===== config.mk =====
export PLATFORM = asap7
export DESIGN_NAME = sigmoid_pipe_array
export DESIGN_NICKNAME = d
export VERILOG_FILES = /design/src/rtl/sigmoid_pkg.sv /design/src/rtl/sigmoid_plan_lane.sv /design/src/rtl/sigmoid_pipe_array.sv
export SDC_FILE = /design/constraint.sdc
export NUM_CORES = 2
export LEC_CHECK = 0
export CAP_MARGIN = 20
export CORE_MARGIN = 3
export CORE_UTILIZATION = 60
export CORNER = TC
export DETAILED_ROUTE_END_ITERATION = 16
export DONT_BUFFER_PORTS = 1
export PLACE_DENSITY = 0.78
export REMOVE_ABC_BUFFERS = 1
export SLEW_MARGIN = 15
export SYNTH_ARGS = -nofsm -noshare
export SYNTH_HDL_FRONTEND = slang
export SYNTH_HIERARCHICAL = 1
export SYNTH_MINIMUM_KEEP_SIZE = 0
export SYNTH_SLANG_ARGS = --single-unit

===== constraint.sdc =====
# times in ps, capacitances in fF
create_clock -name clk -period 2090 [get_ports clk]
set_input_delay 209 -clock clk [delete_from_list [all_inputs] [get_ports clk]]
set_output_delay 209 -clock clk [all_outputs]
set_load 2 [all_outputs]

===== src/rtl/sigmoid_pkg.sv =====
// Shared constants for the PLAN sigmoid datapath.
// Purpose: derives ONE, segment thresholds and segment offsets from FRAC, plus segment codes.
// Contents: plan_consts_t / plan_consts(), SEG_S0..SEG_S3.
package sigmoid_pkg;

  // Segment codes produced in stage 1 and consumed in stage 2.
  localparam logic [1:0] SEG_S0 = 2'd0;
  localparam logic [1:0] SEG_S1 = 2'd1;
  localparam logic [1:0] SEG_S2 = 2'd2;
  localparam logic [1:0] SEG_S3 = 2'd3;

  // All values are in the Q.FRAC domain, kept 32 bits wide and narrowed by the user.
  typedef struct packed {
    logic [31:0] one;
    logic [31:0] thr_s1;   // 1.0
    logic [31:0] thr_s2;   // 2.375
    logic [31:0] thr_s3;   // 5.0
    logic [31:0] off_s0;   // 0.5
    logic [31:0] off_s1;   // 0.625
    logic [31:0] off_s2;   // 0.84375
  } plan_consts_t;

  function automatic plan_consts_t plan_consts(input int frac);
    plan_consts_t c;
    c.one    = 32'(1) << frac;
    c.thr_s1 = c.one;
    c.thr_s2 = 32'(19) << (frac - 3);
    c.thr_s3 = 32'(5) * c.one;
    c.off_s0 = c.one >> 1;
    c.off_s1 = (32'(5) * c.one) >> 3;
    c.off_s2 = (32'(27) * c.one) >> 5;
    return c;
  endfunction

endpackage


===== src/rtl/sigmoid_plan_lane.sv =====
// One lane of the PLAN sigmoid: sigma(x) and sigma'(x) = y*(1-y).
// Latency: 3 register stages, all advancing together on adv; sat is combinational from x.
// Backpressure: every stage holds its contents while adv is low.
// Ports: clk, rst (sync, active high), adv (stage enable), x (signed Q.FRAC),
//        y = sigma(x), dy = sigma'(x), sat = |x| >= 5.0 for the beat currently on x.
module sigmoid_plan_lane
  import sigmoid_pkg::*;
#(
  parameter int WIDTH = 16,
  parameter int FRAC  = 12
) (
  input  logic             clk,
  input  logic             rst,
  input  logic             adv,
  input  logic [WIDTH-1:0] x,
  output logic [WIDTH-1:0] y,
  output logic [WIDTH-1:0] dy,
  output logic             sat
);

  localparam plan_consts_t PC = plan_consts(FRAC);
  localparam logic [WIDTH-1:0] ONE      = WIDTH'(PC.one);
  localparam logic [WIDTH-1:0] THR_S1   = WIDTH'(PC.thr_s1);
  localparam logic [WIDTH-1:0] THR_S2   = WIDTH'(PC.thr_s2);
  localparam logic [WIDTH-1:0] THR_S3   = WIDTH'(PC.thr_s3);
  localparam logic [WIDTH-1:0] OFF_S0   = WIDTH'(PC.off_s0);
  localparam logic [WIDTH-1:0] OFF_S1   = WIDTH'(PC.off_s1);
  localparam logic [WIDTH-1:0] OFF_S2   = WIDTH'(PC.off_s2);
  localparam logic [WIDTH-1:0] MOST_NEG = {1'b1, {(WIDTH-1){1'b0}}};
  localparam logic [WIDTH-1:0] MAX_POS  = {1'b0, {(WIDTH-1){1'b1}}};

  // Stage 1 state
  logic             sign_q, sign_d;
  logic [WIDTH-1:0] a_q, a_d;
  logic [1:0]       seg_q, seg_d;
  // Stage 2 state
  logic [WIDTH-1:0] y2_q, y2_d;
  // Stage 3 state
  logic [WIDTH-1:0] act_q, act_d;
  logic [WIDTH-1:0] dy_q, dy_d;

  logic [WIDTH-1:0]   abs_x;
  logic [1:0]         seg_x;
  logic [WIDTH-1:0]   p;
  logic [2*WIDTH-1:0] prod;
  logic               unused_prod;

  // |x| with the most negative code clamped so it stays representable.
  always_comb begin
    if (x == MOST_NEG) begin
      abs_x = MAX_POS;
    end else if (x[WIDTH-1]) begin
      abs_x = -x;
    end else begin
      abs_x = x;
    end
    if (abs_x >= THR_S3) begin
      seg_x = SEG_S3;
    end else if (abs_x >= THR_S2) begin
      seg_x = SEG_S2;
    end else if (abs_x >= THR_S1) begin
      seg_x = SEG_S1;
    end else begin
      seg_x = SEG_S0;
    end
  end

  assign sat = (seg_x == SEG_S3);

  always_comb begin
    sign_d = sign_q;
    a_d    = a_q;
    seg_d  = seg_q;
    if (adv) begin
      sign_d = x[WIDTH-1];
      a_d    = abs_x;
      seg_d  = seg_x;
    end
  end

  // Piecewise-linear curve on |x|; negative inputs use the symmetry 1 - sigma(|x|).
  always_comb begin
    case (seg_q)
      SEG_S0:  p = (a_q >> 2) + OFF_S0;
      SEG_S1:  p = (a_q >> 3) + OFF_S1;
      SEG_S2:  p = (a_q >> 5) + OFF_S2;
      default: p = ONE;
    endcase
    y2_d = y2_q;
    if (adv) begin
      y2_d = sign_q ? (ONE - p) : p;
    end
  end

  // y lies in 0..ONE, so y*(ONE-y) >> FRAC never exceeds ONE/4 and fits in WIDTH bits.
  always_comb begin
    prod  = {{WIDTH{1'b0}}, y2_q} * {{WIDTH{1'b0}}, ONE - y2_q};
    act_d = act_q;
    dy_d  = dy_q;
    if (adv) begin
      act_d = y2_q;
      dy_d  = prod[FRAC +: WIDTH];
    end
  end

  assign unused_prod = ^{prod[2*WIDTH-1:FRAC+WIDTH], prod[FRAC-1:0]};

  always_ff @(posedge clk) begin
    if (rst) begin
      sign_q <= 1'b0;
      a_q    <= '0;
      seg_q  <= SEG_S0;
      y2_q   <= '0;
      act_q  <= '0;
      dy_q   <= '0;
    end else begin
      sign_q <= sign_d;
      a_q    <= a_d;
      seg_q  <= seg_d;
      y2_q   <= y2_d;
      act_q  <= act_d;
      dy_q   <= dy_d;
    end
  end

  assign y  = act_q;
  assign dy = dy_q;

endmodule


===== src/rtl/sigmoid_pipe_array.sv =====
// CH-lane sigmoid / sigmoid-prime pipeline with beat-level valid/ready and saturation stats.
// Latency: 3 cycles accept-to-out_valid, 1 beat/cycle sustained.
// Backpressure: in_ready = !out_valid | out_ready; the whole pipe freezes while it is low.
// Ports: clk, rst (sync, active high); in_valid/in_ready/in_data (CH x WIDTH, lane i at i*WIDTH);
//        out_valid/out_ready, act_out, prime_out (same packing); sat_count (saturating).
module sigmoid_pipe_array
  import sigmoid_pkg::*;
#(
  parameter int WIDTH = 16,
  parameter int FRAC  = 12,
  parameter int CH    = 4,
  parameter int CNT_W = 16
) (
  input  logic                clk,
  input  logic                rst,
  input  logic                in_valid,
  output logic                in_ready,
  input  logic [CH*WIDTH-1:0] in_data,
  output logic                out_valid,
  input  logic                out_ready,
  output logic [CH*WIDTH-1:0] act_out,
  output logic [CH*WIDTH-1:0] prime_out,
  output logic [CNT_W-1:0]    sat_count
);

  if ((FRAC < 3) || (WIDTH - FRAC < 4)) begin : g_bad_params
    $error("sigmoid_pipe_array: need FRAC >= 3 and WIDTH-FRAC >= 4");
  end

  logic             adv;
  logic             accept;
  logic [CH-1:0]    lane_sat;
  logic             v1_q, v1_d;
  logic             v2_q, v2_d;
  logic             v3_q, v3_d;
  logic [CNT_W-1:0] sat_cnt_q, sat_cnt_d;

  // A stalled output blocks the entire pipe, bubbles included, so all lanes stay aligned.
  assign adv      = !v3_q || out_ready;
  assign in_ready = adv;
  assign accept   = in_valid && adv;

  always_comb begin
    v1_d = v1_q;
    v2_d = v2_q;
    v3_d = v3_q;
    if (adv) begin
      v1_d = in_valid;
      v2_d = v1_q;
      v3_d = v2_q;
    end
    sat_cnt_d = sat_cnt_q;
    if (accept && (|lane_sat) && (sat_cnt_q != {CNT_W{1'b1}})) begin
      sat_cnt_d = sat_cnt_q + CNT_W'(1);
    end
  end

  always_ff @(posedge clk) begin
    if (rst) begin
      v1_q      <= 1'b0;
      v2_q      <= 1'b0;
      v3_q      <= 1'b0;
      sat_cnt_q <= '0;
    end else begin
      v1_q      <= v1_d;
      v2_q      <= v2_d;
      v3_q      <= v3_d;
      sat_cnt_q <= sat_cnt_d;
    end
  end

  for (genvar i = 0; i < CH; i++) begin : g_lane
    sigmoid_plan_lane #(
      .WIDTH(WIDTH),
      .FRAC (FRAC)
    ) u_lane (
      .clk(clk),
      .rst(rst),
      .adv(adv),
      .x  (in_data[i*WIDTH +: WIDTH]),
      .y  (act_out[i*WIDTH +: WIDTH]),
      .dy (prime_out[i*WIDTH +: WIDTH]),
      .sat(lane_sat[i])
    );
  end

  assign out_valid = v3_q;
  assign sat_count = sat_cnt_q;

endmodule


### Word level (Yosys, flattened, before mapping)

Index checks and enable logic that the tools add are counted.
W data, S select, Z words.

| cells by class | value |
|---|---|
| $add $sub $neg | 25 |
| $mul | 4 |
| order comparisons | 12 |
| equal/unequal tests | 17 |
| mux-type cells | 28 |
| reductions and logical operators | 10 |

Operators with widths:

| cell | count |
|---|---|
| $mux W16 | 12 |
| $pmux W16 S3 | 4 |
| $sub A13 B16 Y16 const A | 8 |
| $mul A16 B16 Y28 | 4 |
| $eq A16 B16 Y1 const B | 4 |
| $ge A16 B13 Y1 const B | 4 |
| $ge A16 B14 Y1 const B | 4 |
| $ge A16 B15 Y1 const B | 4 |
| $neg A16 Y16 | 4 |
| $add A14 B12 Y15 const B | 4 |
| $add A13 B12 Y14 const B | 4 |
| $add A11 B12 Y13 const B | 4 |
| $add A16 B1 Y16 const B | 1 |
| $eq A2 B2 Y1 const B | 8 |
| $mux W2 | 8 |
| $ne A16 B16 Y1 const B | 1 |
| $eq A2 B1 Y1 const B | 4 |
| $logic_not A2 Y1 | 4 |
| $mux W1 | 4 |
| $reduce_or A4 Y1 | 1 |
| $logic_and A1 B1 Y1 | 3 |
| $logic_not A1 Y1 | 1 |
| $logic_or A1 B1 Y1 | 1 |

| word-level totals | value |
|---|---|
| register bits | 287 |
| input port bits | 68 |
| output and inout bits | 146 |
| logic and storage cells | 124 |

### Depth between registers and ports, before layout

| logic depth | value |
|---|---|
| depth after elaboration | 11 |
| depth in mapped cells | 34 |
| mapped depth without buffers | 30 |

### By module

The synthesis kept the hierarchy.

By module, submodules not included:

| module | instances | cells an instance | area an instance (µm²) |
|---|---|---|---|
| sigmoid_plan_lane (g_lane[2].u_lane ...) | 2 | 1488 | 163.311 |
| sigmoid_plan_lane (g_lane[0].u_lane) | 1 | 1483 | 163.281 |
| sigmoid_plan_lane (g_lane[1].u_lane) | 1 | 1479 | 163.106 |
| sigmoid_pipe_array | 1 | 102 | 13.093 |

### Worst setup path after synthesis

No wires, ideal clock.

| path | value |
|---|---|
| path kind | register -> register |
| start point | reg g_lane[3].u_lane.y2_q[2] |
| end point | reg g_lane[3].u_lane.dy_q[14] |
| data arrival time | 1047.1 ps |
| required time | 2068.7 ps |
| slack | 1021.6 ps |
| cell stages (with the launch flop) | 33 |
| period minus slack after synthesis | 1068.4 ps |
| cell sequence | DFFHQNx1 BUFx6f AND3x4 AND4x2 AND3x1 AND3x1 BUFx6f AND2x4 AOI21x1 INVx2 AND2x2 XNOR2x2 BUFx2 NOR2x1 FAx1 INVx1 FAx1 INVx1 FAx1 INVx1 FAx1 INVx1 FAx1 INVx1 FAx1 XNOR2x2 OR2x2 OR2x2 AO21x1 OA211x2 OA22x2 OA211x2 AOI211x1 |

| on the way | value |
|---|---|
| cells in the longest elaborated chain, start to end | 2 |

RTL lines:

| element | RTL line | source |
|---|---|---|
| start: declaration | sigmoid_plan_lane.sv:37 | `logic [WIDTH-1:0] y2_q, y2_d;` |
| start signal: assignment | sigmoid_plan_lane.sv:120 | `y2_q <= y2_d;` |
| $sub A13 B16 Y16 | sigmoid_plan_lane.sv:97 | `prod = {{WIDTH{1'b0}}, y2_q} * {{WIDTH{1'b0}}, ONE - y2_q};` |
| $mul A16 B16 Y28 (*) | sigmoid_plan_lane.sv:97 |  |
| end signal: assignment | sigmoid_plan_lane.sv:122 | `dy_q <= dy_d;` |
| end: declaration | sigmoid_plan_lane.sv:40 | `logic [WIDTH-1:0] dy_q, dy_d;` |

Every way passes the cells marked *; elsewhere a longest branch is shown, timed or not.
A chain may end at the register's enable or synchronous reset.

### Worst setup path in the final report

| path | value |
|---|---|
| start point | reg g_lane[3].u_lane.y2_q[1] |
| end point | reg g_lane[3].u_lane.dy_q[14] |

Same word-level chain as after synthesis.

==> impl_results.md <==
* Outcome: completed
* Root Buffer: BUFx8
* Post-DP HPWL at 10800 um
* Worst Clk Skew at 12.1 ps
* #FFs+latches synth at 275
* Row count at 122
* Dpl cell area at 656 um^2
* Minimum clock period at 1214 ps
* DRC viols at 0
* Port bufs at 0
* DRT Pass-1 Iters at 4
* Clock transition at path regs at 17 ps
* Slew at the pin closest to its max-slew limit at 245 ps
* Global Route Usage Sum at 10.5%
* Post-Synthesis Cells at 6040
* Largest net degree at the start of global routing at 91
* Area Growth Syn to Fin at -0.188%
* Initial core utilization at 60.8%
* Fraction of layout cells with a size suffix above 1 at 29.9%
* Critical Path Sink Type: flip-flop
* Register area share after synthesis at 12.0%
* Startpoint Class: flip-flop
* Htree depth at 1
* IO Pins at 214
* Post-CTS Resized at 0
* Syn. warnings at 36
* Max Fclk at 0.824 GHz
* Worst-Skew Late Latency at 98 ps
* Critical Path RT at 2174 ps
* Critical-path top delay cell: DFFHQNx1
* Vias/cell at 7.44
* Iteration-0 DRC Markers at 1147
* Post-DRT Antenna Nets at 0
* CTS tree: built
* Unrepaired setup endpoints after global routing: no
* Critical path class: flip-flop to flip-flop
* Die X at 39.3 um
* Flop2flop setup slack at 876 ps
* Primary FF master, synth: DFFHQNx1
* Fillers at 5841
* First-pass GRT wire length at 21600 um
* CTS buffer count at 20
* Core Area at 0.00110 mm^2
* CP dominant cell by count: FAx1
* Gr ovfl total at 0
* Via Count at 45500
* Height of the chip at 39.3 um
* CTS Hold Buffers Added at 0
* DR WL/cell at 2.22 um
* Fin crit share at 58.1%
* Asr flop ratio synth at 0%
* WHS Endpoint: out_valid
* Worst slew margin at 23.4%
* RR Startpoint: g_lane[3].u_lane/y2_q[1]
* Vias in the first global route at 42900
* Total wire length at 13600 um
* Total clock sinks at 275
* Hold Violations, Final at 0
* Max incr delay on CP at 128 ps
* Crit Reg-Reg Endpoint: g_lane[3].u_lane/dy[14]
* Yosys cell types at 49
* Avg Synthesized Cell Area at 0.110 um^2
* Fin Hold WS at 54.4 ps
* Die area at 0.00155 mm^2
* Crit path DAT at 1298 ps
* Clk buf depth at 3
* Hold Crit Depth at 1
* Max-slew violation count at 0
* Max cap viols at 0
* Synth Cell Area at 666 um^2
* R2R cell count at 29
* Final GP Congestion at 0.591
* Number of antenna diodes at 0
* Setup Fix Bufs, Post-CTS at 0
* Critical Path Fanout Max at 21
* Cell area after layout at 665 um^2
* Setup-failing EPs final at 0
* Worst min path class: flip-flop to flip-flop
* Nets@finish at 6468
* Setup TNS at 0 ps
* Post-Route Utilization at 60.7%
* Hold_sp: v2_q
==> worst max-delay path, delay by kind of cell, from the launching register on <==
kind / cells / cell delay [ps]
AOI/OAI and AO/OA: 6 / 172
DFF: 1 / 128
xor gates and xnor gates: 2 / 111
and+or+nand+nor: 9 / 333
adders and majority gates: 6 / 316
buffers and inverters: 6 / 129
==> worst max-delay path by stage <==
stage | start | slack [ps] | endpoint | cells after the start
floorplan | g_lane[3].u_lane/y2_q[0] | 925 | g_lane[3].u_lane/dy[14] | 29
global placement | g_lane[3].u_lane/y2_q[1] | 908 | g_lane[3].u_lane/dy[14] | 29
detailed placement | g_lane[3].u_lane/y2_q[1] | 886 | g_lane[3].u_lane/dy[14] | 29
CTS | g_lane[3].u_lane/y2_q[1] | 885 | g_lane[3].u_lane/dy[14] | 29
global route | g_lane[3].u_lane/y2_q[1] | 822 | g_lane[3].u_lane/dy[14] | 29
finish | g_lane[3].u_lane/y2_q[1] | 876 | g_lane[3].u_lane/dy[14] | 29
==> cell families after synthesis <==
family          Yosys count  share of synthesized area [%]
simple gates           1882                           25.3
buf+inv                1668                           12.5
fa+ha+maj               703                           20.5
xor+xnor                583                           14.1
flops                   275                           12.0
compound gates          929                           15.6
==> layer usage <==
metal	global-route usage (%)	vias to the layer above	wire, um	part of all wire, %
M1	-	16800	-	-
M2	23.2	25800	4580	34
M3	22.4	2750	6890	51
M4	3.59	154	1810	13
M5	1.28	0	280	2.1
M6	0	0	0	0
M7	0	-	0	0
==> per-stage QoR <==
stage | setup WS [ps] | std cells
3_3_place_gp | 908 | 6080
5_1_grt | 822 | 6113
3_5_place_dp | 886 | 6080
2_1_floorplan | 925 | 5712
6_report | 876 | 6113
4_1_cts | 885 | 6113
==> synthesized netlist by cell type (13+ instances only) <==
cell type	instances	area (um^2)
AO21x1	253	22.1
MAJx2	99	13.0
OA211x2	218	25.4
AOI21x1	45	5.25
OA21x2	175	17.9
NOR3x1	14	2.25
AOI211x1	16	2.80
AO32x1	28	3.27
XNOR2x1	13	2.27
AO221x1	63	9.19
AND3x1	155	13.6
BUFx2	311	22.7
AND2x2	281	24.6
OR2x2	248	21.7
AOI22x1	14	2.04
FAx1	604	123
XOR2x2	146	23.4
AND4x1	23	2.35
NAND2x1	268	23.4
OAI21x1	69	8.05
XNOR2x2	423	67.8
OA22x2	15	2.19
INVx1	1337	58.5
DFFHQNx1	275	80.2
OR5x1	13	1.52
OR3x1	178	15.6
OR4x1	40	4.08
NOR2x1	634	55.5
==> registers in the layout (all words and copies together), names as in the netlist <==
signal,cells
out_valid,1
v2_q,1
g_lane.u_lane/sign_q,4
g_lane.u_lane/seg_q,8
g_lane.u_lane/a_q,52
g_lane.u_lane/dy,64
g_lane.u_lane/y2_q,64
g_lane.u_lane/y,64
sat_count,16
v1_q,1
==> layout by cell type (no fill, tap or decap), types with 14 or more instances in the layout <==
| cell type | synthesis | routed |
|---|---|---|
| XOR2x2 | 146 | 146 |
| OR3x1 | 178 | 178 |
| AOI22x1 | 14 | 14 |
| BUFx16f | 0 | 17 |
| INVx1 | 1337 | 1333 |
| OR4x1 | 40 | 40 |
| AO32x1 | 28 | 28 |
| OAI21x1 | 69 | 69 |
| MAJx2 | 99 | 99 |
| AOI21x1 | 45 | 45 |
| OA22x2 | 15 | 15 |
| XNOR2x2 | 423 | 423 |
| AO221x1 | 63 | 63 |
| BUFx3 | 4 | 60 |
| OA21x2 | 175 | 175 |
| DFFHQNx1 | 275 | 275 |
| NOR2x1 | 634 | 634 |
| NOR3x1 | 14 | 14 |
| AO21x1 | 253 | 253 |
| AND2x2 | 281 | 281 |
| OA211x2 | 218 | 218 |
| AOI211x1 | 16 | 16 |
| FAx1 | 604 | 604 |
| AND3x1 | 155 | 155 |
| AND4x1 | 23 | 23 |
| NAND2x1 | 268 | 268 |
| OR2x2 | 248 | 248 |
==> cell type report <==
cell class | count | area [um^2] | area share (%)
Multi-Input combinational cell | 4097 | 502 | 75.6
Sequential cell | 275 | 80.2 | 12.1
Inverter | 1340 | 58.7 | 8.83
Tap cell | 306 | 8.92 | 1.34
Clock buffer | 26 | 7.68 | 1.16
Timing Repair Buffer | 62 | 5.54 | 0.833
Clock inverter | 7 | 1.40 | 0.211
Power is left out: the tool's default activity adds up to more than one toggle a clock period on the data nets, which glitch-free logic cannot reach.
